### config.mk
export PLATFORM = ihp-sg13g2
export DESIGN_NAME = fetch_controller
export DESIGN_NICKNAME = d
export VERILOG_FILES = /design/src/rtl/fetch_controller.sv
export SDC_FILE = /design/constraint.sdc
export NUM_CORES = 1
export LEC_CHECK = 0
export ABC_AREA = 0
export BUFFER_PORTS_ARGS = -buffer_cell sg13g2_buf_1
export CAP_MARGIN = 20
export CORE_ASPECT_RATIO = 1.4
export CORE_MARGIN = 20
export CORE_UTILIZATION = 60
export DETAILED_ROUTE_END_ITERATION = 8
export GPL_TIMING_DRIVEN = 1
export HOLD_SLACK_MARGIN = 0.15
export PLACE_DENSITY = 0.84
export SYNTH_ARGS = -nofsm -noshare
export SYNTH_HDL_FRONTEND = slang
export SYNTH_SLANG_ARGS = --single-unit
### constraint.sdc
create_clock -name clock -period 2 [get_ports clock]
set_input_delay 0.2 -clock clock [delete_from_list [all_inputs] [get_ports clock]]
set_output_delay 0.2 -clock clock [all_outputs]
set_load 0.05 [all_outputs]
### src/rtl/fetch_controller.sv
// Instruction-fetch sequencer: owns the PC, drives a 1-cycle synchronous-read
// instruction memory and streams (pc, instruction, valid) to decode through a 2-entry skid.
module fetch_controller #(
  parameter int                         ADDR_WIDTH = 10,
  parameter int                         DATA_WIDTH = 10,
  parameter logic [ADDR_WIDTH-1:0]      RESET_PC   = '0
) (
  input  logic                  clock,
  input  logic                  reset_n,
  output logic [ADDR_WIDTH-1:0] im_address,
  input  logic [DATA_WIDTH-1:0] im_instruction,
  input  logic                  stall,
  input  logic                  redirect_valid,
  input  logic [ADDR_WIDTH-1:0] redirect_target,
  input  logic                  halt,
  output logic                  if_valid,
  output logic [DATA_WIDTH-1:0] if_instruction,
  output logic [ADDR_WIDTH-1:0] if_pc,
  output logic                  halted
);

  typedef enum logic {RUN, HALTED} state_e;

  state_e                         state_q, state_d;
  logic [ADDR_WIDTH-1:0]          im_address_q, im_address_d;
  logic [ADDR_WIDTH-1:0]          pc_q, pc_d;
  logic                           issue_valid_q, issue_valid_d;
  logic                           resp_valid_q, resp_valid_d;
  logic [ADDR_WIDTH-1:0]          resp_pc_q, resp_pc_d;
  logic [1:0][DATA_WIDTH-1:0]     skid_instr_q, skid_instr_d;
  logic [1:0][ADDR_WIDTH-1:0]     skid_pc_q, skid_pc_d;
  logic [1:0]                     skid_cnt_q, skid_cnt_d;
  logic                           if_valid_q, if_valid_d;
  logic [DATA_WIDTH-1:0]          if_instruction_q, if_instruction_d;
  logic [ADDR_WIDTH-1:0]          if_pc_q, if_pc_d;

  always_comb begin
    state_d          = state_q;
    im_address_d     = im_address_q;
    pc_d             = pc_q;
    issue_valid_d    = issue_valid_q;
    // The issued address always becomes the word on im_instruction next cycle.
    resp_valid_d     = issue_valid_q;
    resp_pc_d        = im_address_q;
    skid_instr_d     = skid_instr_q;
    skid_pc_d        = skid_pc_q;
    skid_cnt_d       = skid_cnt_q;
    if_valid_d       = if_valid_q;
    if_instruction_d = if_instruction_q;
    if_pc_d          = if_pc_q;

    if (state_q == HALTED) begin
      issue_valid_d = 1'b0;
      resp_valid_d  = 1'b0;
    end else if (redirect_valid) begin
      im_address_d  = redirect_target;
      pc_d          = redirect_target + 1'b1;
      issue_valid_d = 1'b1;
      resp_valid_d  = 1'b0;
      skid_cnt_d    = 2'd0;
      if_valid_d    = 1'b0;
    end else if (halt) begin
      issue_valid_d = 1'b0;
      resp_valid_d  = 1'b0;
      skid_cnt_d    = 2'd0;
      if_valid_d    = 1'b0;
      state_d       = HALTED;
    end else begin
      if (!stall) begin
        im_address_d  = pc_q;
        pc_d          = pc_q + 1'b1;
        issue_valid_d = 1'b1;
        if (skid_cnt_q != 2'd0) begin
          if_valid_d       = 1'b1;
          if_instruction_d = skid_instr_q[0];
          if_pc_d          = skid_pc_q[0];
          skid_instr_d[0]  = skid_instr_q[1];
          skid_pc_d[0]     = skid_pc_q[1];
          skid_cnt_d       = skid_cnt_q - 2'd1;
        end else begin
          if_valid_d       = resp_valid_q;
          if_instruction_d = im_instruction;
          if_pc_d          = resp_pc_q;
        end
      end else begin
        issue_valid_d = 1'b0;
      end
      // A live response goes to the skid whenever it cannot go straight to decode.
      if (resp_valid_q && (stall || skid_cnt_q != 2'd0)) begin
        if (skid_cnt_d == 2'd0) begin
          skid_instr_d[0] = im_instruction;
          skid_pc_d[0]    = resp_pc_q;
          skid_cnt_d      = 2'd1;
        end else begin
          skid_instr_d[1] = im_instruction;
          skid_pc_d[1]    = resp_pc_q;
          skid_cnt_d      = skid_cnt_d + 2'd1;
        end
      end
    end
  end

  always_ff @(posedge clock or negedge reset_n) begin
    if (!reset_n) begin
      state_q          <= RUN;
      im_address_q     <= RESET_PC;
      pc_q             <= RESET_PC + 1'b1;
      issue_valid_q    <= 1'b1;
      resp_valid_q     <= 1'b0;
      resp_pc_q        <= '0;
      skid_instr_q     <= '0;
      skid_pc_q        <= '0;
      skid_cnt_q       <= 2'd0;
      if_valid_q       <= 1'b0;
      if_instruction_q <= '0;
      if_pc_q          <= '0;
    end else begin
      state_q          <= state_d;
      im_address_q     <= im_address_d;
      pc_q             <= pc_d;
      issue_valid_q    <= issue_valid_d;
      resp_valid_q     <= resp_valid_d;
      resp_pc_q        <= resp_pc_d;
      skid_instr_q     <= skid_instr_d;
      skid_pc_q        <= skid_pc_d;
      skid_cnt_q       <= skid_cnt_d;
      if_valid_q       <= if_valid_d;
      if_instruction_q <= if_instruction_d;
      if_pc_q          <= if_pc_d;
    end
  end

  assign im_address     = im_address_q;
  assign if_valid       = if_valid_q;
  assign if_instruction = if_instruction_q;
  assign if_pc          = if_pc_q;
  assign halted         = (state_q == HALTED);

endmodule

==> Word-level counts from Yosys, hierarchy flattened <==
Cells that the tools add are included.
{ "op_classes": {"reduce_logical": 9, "muxes": 39, "eq_ne": 3, "n_addsub": 4, "bitwise": 5} }
{ "ops": {"columns": ["cell", "n"], "rows": [
  ["2-to-1 mux 10 bit", 16],
  ["adder 10 x 1 -> 10 bit (second input constant)", 2],
  ["2-to-1 mux 2 bit", 9],
  ["2-to-1 mux 1 bit", 14],
  ["AND reduction 3 bit", 2],
  ["inverter 1 bit", 5],
  ["AND reduction 5 bit", 1],
  ["AND reduction 4 bit", 1],
  ["inequality test 3 x 1 -> 1 bit (second input constant)", 1],
  ["adder 2 x 1 -> 2 bit (second input constant)", 1],
  ["zero test 2 bit", 1],
  ["inequality test 2 x 1 -> 1 bit (second input constant)", 1],
  ["inequality test 2 bit (second input constant)", 1],
  ["AND reduction 2 bit", 1],
  ["nonzero test 2 bit", 1],
  ["subtractor 2 x 1 -> 2 bit (second input constant)", 1],
  ["logical AND 1 bit", 1],
  ["logical OR 1 bit", 1]
]} }
{ "totals": {"wordCells": 74, "ff_bits": 96} }

==> Logic depth before layout (Yosys ltp) <==
Gate-level depths: netlist of run 1.
{ "depth": {"ltp_word": 11, "depth_mapped": 9, "mapped_depth_nobuf": 6} }

==> Least setup slack after synthesis of run 1 <==
OpenSTA, ideal clock, no wires.
{ "synth_path": {"path_kind": "register to register", "from": "reg state_q (netlist: halted)", "to": "reg if_instruction_q[2] (netlist: if_instruction[2])", "slack_ps": 741, "path_buffers": 3, "t_required_ps": 1877, "arrival_ps": 1135, "stages_incl_launch_ff": 7, "cell_sequence": "dfrbpq_1 > buf_2 > nor3_2 > nor2b_1 > buf_2 > buf_2 > mux2_1"} }
{ "synth_between": {"elab_chain_len": 2} }
{ "synth_rtl": {"columns": ["item", "line", "source"], "rows": [
  ["start, declared", "24", "state_e state_q, state_d;"],
  ["start signal, assigned", "118", "state_q <= state_d;"],
  ["inverter 1 bit (no line)", null, null],
  ["AND reduction 4 bit (no line)", null, null],
  ["end signal, assigned", "128", "if_instruction_q <= if_instruction_d;"],
  ["end, declared", "34", "logic [DATA_WIDTH-1:0] if_instruction_q, if_instruction_d;"]
]} }
No other way between the ends.
A chain may end at the register's enable or synchronous reset.

==> Worst setup path in the final report of run 1 <==
{ "layout_path": {"from": "in halt", "to": "reg if_instruction_q[9] (netlist: if_instruction[9])"} }
{ "layout_between": {"elab_chain_len": 2} }
{ "layout_rtl": {"columns": ["item", "line", "source"], "rows": [
  ["start, declared", "15", "input logic halt,"],
  ["inverter 1 bit (no line)", null, null],
  ["AND reduction 4 bit (no line)", null, null]
]} }
No other way between the ends.

==> reports/metrics.cfg, run 1 <==
[sta]
drv_fanout=1
skew_ns=0.00476
max-slew-margin-rel_pct=81.1
fin_setup_tns_ns=0
worstMarginPinSlew_ns=0.473
setup_viol=0
rsz0062_at_grt=no
min_period_over_period_pct=78.6
period_needed_ns=1.57
max_freq_ghz=0.636
slew_viol_final=0
hold_violations=0

[clock_network]
clk_transition_reported_paths_ns=0.03
ctsHtreeMaxLevel=4
clk_latency_ns=0.34
cts_made_buffers=17
cts_tree=built
cts_setup_buffers=0
root_buffer=buf_4
clockBufferDepth=2
cts.sinks=96

[cells_and_area]
diodes=0
finalNonFillerCells=555
fill_cells=613
drive_gt1_share_pct=3.96
multi_input_area_um2=3290
nNetsFinal=582
seqCellArea_um2=4700
area_growth_pct=13.7

[floorplanning]
core_um2=13600
tap_cells=0
num_rows=36
die_w_um=140
initial_core_util_pct=61.8
die_h_um=180
io_pins=57
die_area_um2=25200

[worst_setup_path]
crit_start=halt
crit_fanout=8
arrival_ns=1.79
cpPeakStageDelay_ns=0.44
end_kind=flop
r2r_slack_ns=0.54
critPathBufInv=4
crit_family=buffers and inverters
path_common_cell=buf_1
critPathLaunchType=input port
path_class=input port to flop
slowest_stage=nor2b_1
crit_chain=dlygate4sd3_1 -> buf_1 -> nor3_2 -> nor2b_1 -> buf_1 -> buf_1 -> nor2_1 -> a21oi_1
r2r_start=halted
cp_data_required_time_ns=2.21

[global_route]
grt-ovfl-total=0
grt_max_degree=17
antenna_found_initial=0
track_usage_pct=8.22
grt_pass1_vias=3632
grt_pass1_wl_um=23500

[synth]
synthCells=439
yosys-top-cells-area=dfrbpq_1 (56%), mux2_1 (13%), o21ai_1 (5.2%), a21oi_1 (5.0%), nand2b_1 (2.8%)
synth_flop_cell=dfrbpq_1
syn_avg_cell_area_um2=19.1
yosys_register_bits=96
seq_area_frac_synth_pct=56.0
synth.most_common_cell=dfrbpq_1
syn_nets=464
yosys.cell_types.count=30
synth_warnings=1
synth_commonest_cells=dfrbpq_1 (96), mux2_1 (61), o21ai_1 (48), a21oi_1 (46), nor2_1 (32)
yosysTopAreaCellShare_pct=56.0
yosys.area.top_type=dfrbpq_1
syn_area_um2=8400

[routing]
first_pass_iters=4
ant_nets=0
drt_first_iter_violations=187
drcViolationCount=0
vias_per_cell=6.45
wl_per_cell_um=26.0
routed_wl_um=14400
num_vias=3578

[placement]
io_buffer_count=56
gp_congestion=0.498
dpl.hpwl_um=11300
dp_cells=522

[pwr]
switching_share_pct=20.2
switching_power_uw=941
pwr-share-seq_pct=64.3
clockPowerShare_pct=22.3
p_comb_share_pct=13.4
peakVddDrop_mv=4.08
leakage_uw=0.312
p_int_uw=3720
power_density_nw_per_um2=488

[flow_run]
drv_cap=0

[outcome]
violations=max-fanout violations
status=complete, but fails checks

[hold_path]
min_path_type=input port to flop
min_from=redirect_target[0]

## metal layers
layer / up-vias / global-route usage (%) / routed length [µm]
Metal1: 1838 / - / -
Metal2: 1635 / 22.4 / 8200
Metal3: 100 / 11.6 / 5690
Metal4: 5 / 0.109 / 525
Metal5: - / 0 / 32
## registers in the layout, indices dropped and copies added, names as in the netlist
name	count
skid_cnt_q	2
im_address	10
if_valid	1
halted	1
issue_valid_q	1
if_pc	10
resp_pc_q	10
skid_instr_q	20
pc_q	10
if_instruction	10
resp_valid_q	1
skid_pc_q	20
## power by group through the flow
stage          Clock (µW)  Combinational [µW]  Sequential [µW]
2_1_floorplan           0                 281             3150
3_3_place_gp            0                 588             3010
3_5_place_dp            0                 608             3020
4_1_cts              1060                 629             3000
5_1_grt              1120                 682             3010
6_report             1040                 625             2990
## what timing repair did
item | 4_1_cts | 5_1_grt
hold endpoints to repair | 28 | 0
hold buffers | 16 | 0
resized for setup | 0 | 0
## metrics by stage
stage	setup slack [ns]	cell area [µm²]	hold WS [ns]	utilization, %	power (µW)
global placement	0.491	8900	0.215	65.5	3600
finish	0.429	9550	0.178	70.3	4660
detailed placement	0.397	8900	0.215	65.5	3630
floorplan	0.741	8400	0.219	-	3430
global route	0.323	9550	0.158	70.3	4820
CTS	0.434	9550	0.156	70.3	4680
## worst min-delay path: stages
cell and delay, ns:
buf_1 0.10, xnor2_1 0.09, a221oi_1 0.08
## layout make-up
cell class,instances,share of cell area (%)
Inverter,14,0.817
Multi-Input combinational cell,299,34.5
Timing Repair Buffer,129,11.4
Clock buffer,17,4.10
Sequential cell,96,49.2
## cell usage in the layout, fill, tap and decap left out, types with 2 or more instances in the layout
| master | count |
|---|---|
| buf_1 | 110 |
| and2_1 | 13 |
| inv_1 | 13 |
| buf_8 | 16 |
| o21ai_1 | 48 |
| dfrbpq_1 | 96 |
| nor2_1 | 32 |
| nor3_1 | 3 |
| a21oi_1 | 46 |
| nand2b_1 | 26 |
| or2_1 | 2 |
| xor2_1 | 5 |
| dlygate4sd3_1 | 16 |
| nor4_1 | 2 |
| mux2_1 | 61 |
| buf_2 | 3 |
| nand2_1 | 20 |
| a221oi_1 | 5 |
| a21o_1 | 4 |
| xnor2_1 | 2 |
| nand4_1 | 6 |
| a22oi_1 | 2 |
| nor2b_1 | 7 |
| nand3_1 | 10 |
## cell families (layout without fill, tap and decap cells)
group                     after synthesis  in the layout  share of synthesized area [%]
xor gates and xnor gates                7              7                           1.21
buffers and inverters                  44            160                           4.82
muxes                                  61             61                           13.2
and+or+nand+nor                       126            126                           12.9
AOI/OAI and AO/OA                     105            105                           11.9
DFF                                    96             96                           56.0
## final timing paths
check	endpoint	cells past startpoint
max	if_instruction[9]	8
min	pc_q[1]	3
max reg2reg	if_instruction[9]	6
min reg2reg	resp_pc_q[5]	0
max in group asynchronous	pc_q[9]	4
min in group asynchronous	if_pc[7]	2
(Power assumes the default switching activity.)
==> run 2: changes to the inputs <==
--- a/config.mk
+++ b/config.mk
@@ -10,11 +10,11 @@
 export CAP_MARGIN = 20
 export CORE_ASPECT_RATIO = 1.4
 export CORE_MARGIN = 20
-export CORE_UTILIZATION = 60
+export CORE_UTILIZATION = 58
 export DETAILED_ROUTE_END_ITERATION = 8
 export GPL_TIMING_DRIVEN = 1
 export HOLD_SLACK_MARGIN = 0.15
-export PLACE_DENSITY = 0.84
+export PLACE_DENSITY = 0.82
 export SYNTH_ARGS = -nofsm -noshare
 export SYNTH_HDL_FRONTEND = slang
 export SYNTH_SLANG_ARGS = --single-unit
==> constraint.sdc (replaced) <==
create_clock -name clock -period 1.5 [get_ports clock]
set_input_delay 0.15 -clock clock [delete_from_list [all_inputs] [get_ports clock]]
set_output_delay 0.15 -clock clock [all_outputs]
set_load 0.05 [all_outputs]
==> reports/metrics.cfg, run 2 (synthesis results as in run 1) <==
[floorplanning]
die_w_um=142  ; +1.2%
num_rows=36  ; unchanged
die_h_um=182  ; +1.3%
io_pins=57  ; unchanged
tap_cells=0  ; unchanged
initial_core_util_pct=61.0  ; -0.88 points
core_um2=13800  ; +1.4%
die_area_um2=25800  ; +2.6%

[cells_and_area]
final_cell_mix=buf_1 (106), dfrbpq_1 (96), mux2_1 (61), o21ai_1 (48), a21oi_1 (46)
final_common_cell=buf_1
finalNonFillerCells=569  ; +2.5%
drive_gt1_share_pct=5.62  ; +1.7 points
largestRegisters=skid_instr_q (20), skid_pc_q (20)
finish.utilization_pct=71.2  ; +0.86 points
area_growth_pct=16.8
nNetsFinal=596  ; +2.4%
diodes=0  ; unchanged

[pwr]
peakVddDrop_mv=7.96  ; +95%
leakage_uw=0.322  ; +3.4%
power_density_nw_per_um2=635  ; +30%
p_total_uw=6220  ; +34%

[clock_network]
clk_transition_reported_paths_ns=0.03  ; about the same
cts.sinks=96  ; unchanged
clk_latency_ns=0.34  ; about the same
cts_resized=0  ; unchanged
cts_tree=built
ctsHtreeMaxLevel=4  ; unchanged
root_buffer=buf_4
clockBufferDepth=2  ; unchanged
cts_made_buffers=17  ; unchanged

[routing]
num_vias=3571  ; -0.20%
drt_first_iter_violations=146  ; -22%
drcViolationCount=0  ; unchanged
routed_wl_um=14300  ; -0.69%
wl_per_cell_um=25.2  ; -3.1%
first_pass_iters=4  ; unchanged
vias_per_cell=6.28  ; -2.7%
ant_nets=0  ; unchanged

[outcome]
status=complete, but fails checks
violations=max-fanout violations

[placement]
dp_cells=528  ; +1.1%
io_buffer_count=56  ; unchanged
dpl.hpwl_um=11100  ; -1.4%
gp_congestion=0.526  ; +5.6%

[sta]
max_freq_ghz=0.746
worstMarginPinSlew_ns=0.356  ; -0.118 ns
setup_viol=0  ; unchanged
period_needed_ns=1.34
hold_violations=0  ; unchanged
min_period_over_period_pct=89.3
fin_setup_tns_ns=0  ; unchanged
rsz0062_at_grt=no
skew_ns=0.00473  ; -0.0000318 ns
drv_fanout=1  ; unchanged
max-slew-margin-rel_pct=85.8  ; +4.7 points
slew_viol_final=0  ; unchanged

[flow_run]
drv_cap=0  ; unchanged

[worst_setup_path]
path_class=input port to flop
end_kind=flop
crit_fanout=6  ; -2
cp_data_required_time_ns=1.70  ; -0.51 ns
arrival_ns=1.54  ; -0.25 ns
critPathLaunchType=input port

[global_route]
track_usage_pct=7.86  ; -0.36 points
grt-ovfl-total=0  ; unchanged
antenna_found_initial=0  ; unchanged
grt_pass1_vias=3619  ; -0.36%
grt_max_degree=17  ; unchanged
grt_pass1_wl_um=23100  ; -2.0%

[hold_path]
min_path_type=input port to flop

-- run 2: changes by cell type in the layout (fill, tap and decap cells not counted), sizes merged --
cell	previous run	this run
dlygate4sd3	16	24
buf	130	136
-- run 2: timing repair --
action	4_1_cts	5_1_grt
hold endpoints to repair	51	0
hold buffers	24	0
setup buffers	0	0
-- run 2: path summary, 6_finish.rpt --
path                                          from              end  slack [ns]  cells after the start
worst min-delay path                redirect_valid          pc_q[7]        0.20                      4
worst max-delay path            redirect_target[0]          pc_q[8]        0.16                      7
worst max register to register       skid_cnt_q[0]  skid_instr_q[0]        0.20                      7
worst min register to register       im_address[0]     resp_pc_q[0]        0.22                      0
max in group asynchronous                  reset_n     resp_pc_q[9]        0.53                      4
min in group asynchronous                  reset_n     resp_pc_q[1]        0.46                      2
-- run 2: power by group --
group / switching [µW] / internal, µW
registers: 141 / 3850
clock network: 581 / 805
logic: 528 / 320
total: 1250 / 4970
-- run 2: layout make-up --
type,instances,area [µm²]
multi-input cells,299,3290
clock buffers,17,392
inverters,14,78.0
flip-flops and latches,96,4700
repair buffers,143,1340
fillers,593,3970
-- run 2: critical path: stages --
cell           delay [ns]
dlygate4sd3_1        0.35
buf_1                0.12
nand4_1              0.20
o21ai_1              0.19
nand4_1              0.23
xor2_1               0.15
a221oi_1             0.14
-- run 2: metrics by stage --
stage                     hold WS, ns  setup slack [ns]  cell area, µm²
after floorplan                 0.219             0.241            8400
after global placement          0.208             0.178            9020
after detailed placement        0.211             0.107            9020
after CTS                       0.177             0.187            9810
after global routing            0.204            0.0506            9810
final                           0.200             0.160            9810
-- run 2: routing by layer --
metal,wire length (µm),global-route usage (%)
Metal4,574,0.337
Metal5,0,0
Metal3,5630,10.6
Metal2,8140,21.7
==> run 3: changes to the inputs <==
--- a/config.mk
+++ b/config.mk
@@ -15,6 +15,7 @@
 export GPL_TIMING_DRIVEN = 1
 export HOLD_SLACK_MARGIN = 0.15
 export PLACE_DENSITY = 0.82
+export REMOVE_ABC_BUFFERS = 1
 export SYNTH_ARGS = -nofsm -noshare
 export SYNTH_HDL_FRONTEND = slang
 export SYNTH_SLANG_ARGS = --single-unit
==> reports/metrics.cfg, run 3 (synthesis results as in run 1) <==
[outcome]
status=complete, but fails checks
violations=max-fanout violations

[global_route]
grt_pass1_vias=3661  ; +1.2%
grt_pass1_wl_um=23900  ; +3.4%
grt_max_degree=17  ; unchanged
antenna_found_initial=0  ; unchanged
grt-ovfl-total=0  ; unchanged
track_usage_pct=8.13  ; +0.27 points

[floorplanning]
core_um2=13800  ; unchanged
die_h_um=182  ; unchanged
initial_core_util_pct=61.0  ; unchanged
num_rows=36  ; unchanged
tap_cells=0  ; unchanged
die_w_um=142  ; unchanged
io_pins=57  ; unchanged
die_area_um2=25800  ; unchanged

[worst_setup_path]
arrival_ns=1.63  ; +0.09 ns
r2r_start=skid_cnt_q[0]
crit_fanout=8  ; +2
cp_data_required_time_ns=1.72  ; +0.02 ns
path_class=input port to flop
critPathLaunchType=input port
crit_start=redirect_valid
end_kind=flop

[sta]
fin_ws_ns=0.0872  ; -0.0726 ns
holdWs_ns=0.173  ; -0.0275 ns
setup_viol=0  ; unchanged
fin_setup_tns_ns=0  ; unchanged
max-slew-margin-rel_pct=87.2  ; +1.4 points
max_freq_ghz=0.708  ; -5.1%
min_period_over_period_pct=94.2  ; +4.8 points
worstMarginPinSlew_ns=0.320  ; -0.0352 ns
drv_fanout=1  ; unchanged
rsz0062_at_grt=no
period_needed_ns=1.41  ; +0.0726 ns
skew_ns=0.00947  ; +0.00474 ns
hold_violations=0  ; unchanged
slew_viol_final=0  ; unchanged

[cells_and_area]
final_cell_mix=buf_1 (106), dfrbpq_1 (96), mux2_1 (61), o21ai_1 (48), a21oi_1 (46)
nNetsFinal=592  ; -0.67%
largestRegisters=skid_instr_q (20), skid_pc_q (20)
final_common_cell=buf_1
diodes=0  ; unchanged
drive_gt1_share_pct=5.13  ; -0.49 points
area_growth_pct=16.1
finish.utilization_pct=70.8  ; -0.41 points

[routing]
vias_per_cell=6.50  ; +3.6%
ant_nets=0  ; unchanged
wl_per_cell_um=26.2  ; +4.0%
routed_wl_um=14800  ; +3.3%
first_pass_iters=4  ; unchanged
drcViolationCount=0  ; unchanged
num_vias=3674  ; +2.9%
drt_first_iter_violations=205  ; +40%

[hold_path]
min_path_type=input port to flop
min_from=redirect_target[3]

[pwr]
leakage_uw=0.324  ; +0.62%
power_density_nw_per_um2=640  ; +0.82%
peakVddDrop_mv=9.99  ; +26%

[placement]
gp_congestion=0.510  ; -3.2%
dpl_worst_slack_ns=0.120  ; +0.0135 ns
io_buffer_count=56  ; unchanged
dpl.hpwl_um=11500  ; +3.3%

[clock_network]
cts_setup_buffers=0  ; unchanged
clk_latency_ns=0.35  ; about the same
cts_resized=0  ; unchanged
hold_buffers=22  ; -8.3%
root_buffer=buf_4
cts_made_buffers=17  ; unchanged
cts.sinks=96  ; unchanged
cts_tree=built
clockBufferDepth=2  ; unchanged
clk_transition_reported_paths_ns=0.03  ; about the same
ctsHtreeMaxLevel=4  ; unchanged

[flow_run]
drv_cap=0  ; unchanged

==> run 3: cell types whose count changed in the layout (fill, tap and decap cells not counted) <==
cell,delta
buf_2,-4
buf_4,+3
buf_8,-2
dlygate4sd3_1,-1
==> run 3: final timing paths <==
kind	end	slack, ns	cells after the start
setup / recovery	pc_q[6]	0.09	10
max in group asynchronous	if_instruction[2]	0.62	4
setup reg to reg	skid_instr_q[8]	0.17	7
hold / removal	pc_q[3]	0.17	4
hold reg to reg	resp_pc_q[7]	0.22	0
min in group asynchronous	skid_pc_q[11]	0.53	3
==> run 3: power breakdown <==
group	internal, µW	total (µW)	switching, µW
Combinational	325	859	534
Clock	805	1390	586
Sequential	3850	3990	139
==> run 3: final cells by class <==
type | instances | area (µm²)
clock buffer | 17 | 392
fill | 580 | 4030
inverter | 14 | 78.0
multi-input combinational | 299 | 3290
sequential | 96 | 4700
timing repair buffer | 139 | 1290
==> run 3: layer usage <==
metal   track usage (%)  up-vias  part of all wire, %  routed length, µm
Metal1                -     1863                    -                  -
Metal2             22.5     1715                   56               8330
Metal4            0.124        2                  3.9                584
Metal5                0        -                 0.14                 20
Metal3             11.2       94                   40               5880
==> run 3: stage by stage <==
| step | total power (µW) | instances | instance area [µm²] |
|---|---|---|---|
| 6_report | 6240 | 565 | 9750 |
| 5_1_grt | 6450 | 565 | 9750 |
| 4_1_cts | 6260 | 564 | 9740 |
| 3_5_place_dp | 4850 | 525 | 8980 |
| 3_3_place_gp | 4820 | 525 | 8980 |
| 2_1_floorplan | 4550 | 409 | 8070 |
==> run 3: critical path: stages <==
cell	delay, ns
dlygate4sd3_1	0.35
buf_1	0.15
buf_8	0.12
buf_1	0.13
buf_2	0.13
nor2b_1	0.24
nand2b_1	0.10
nor4_1	0.14
a221oi_1	0.07
o21ai_1	0.05
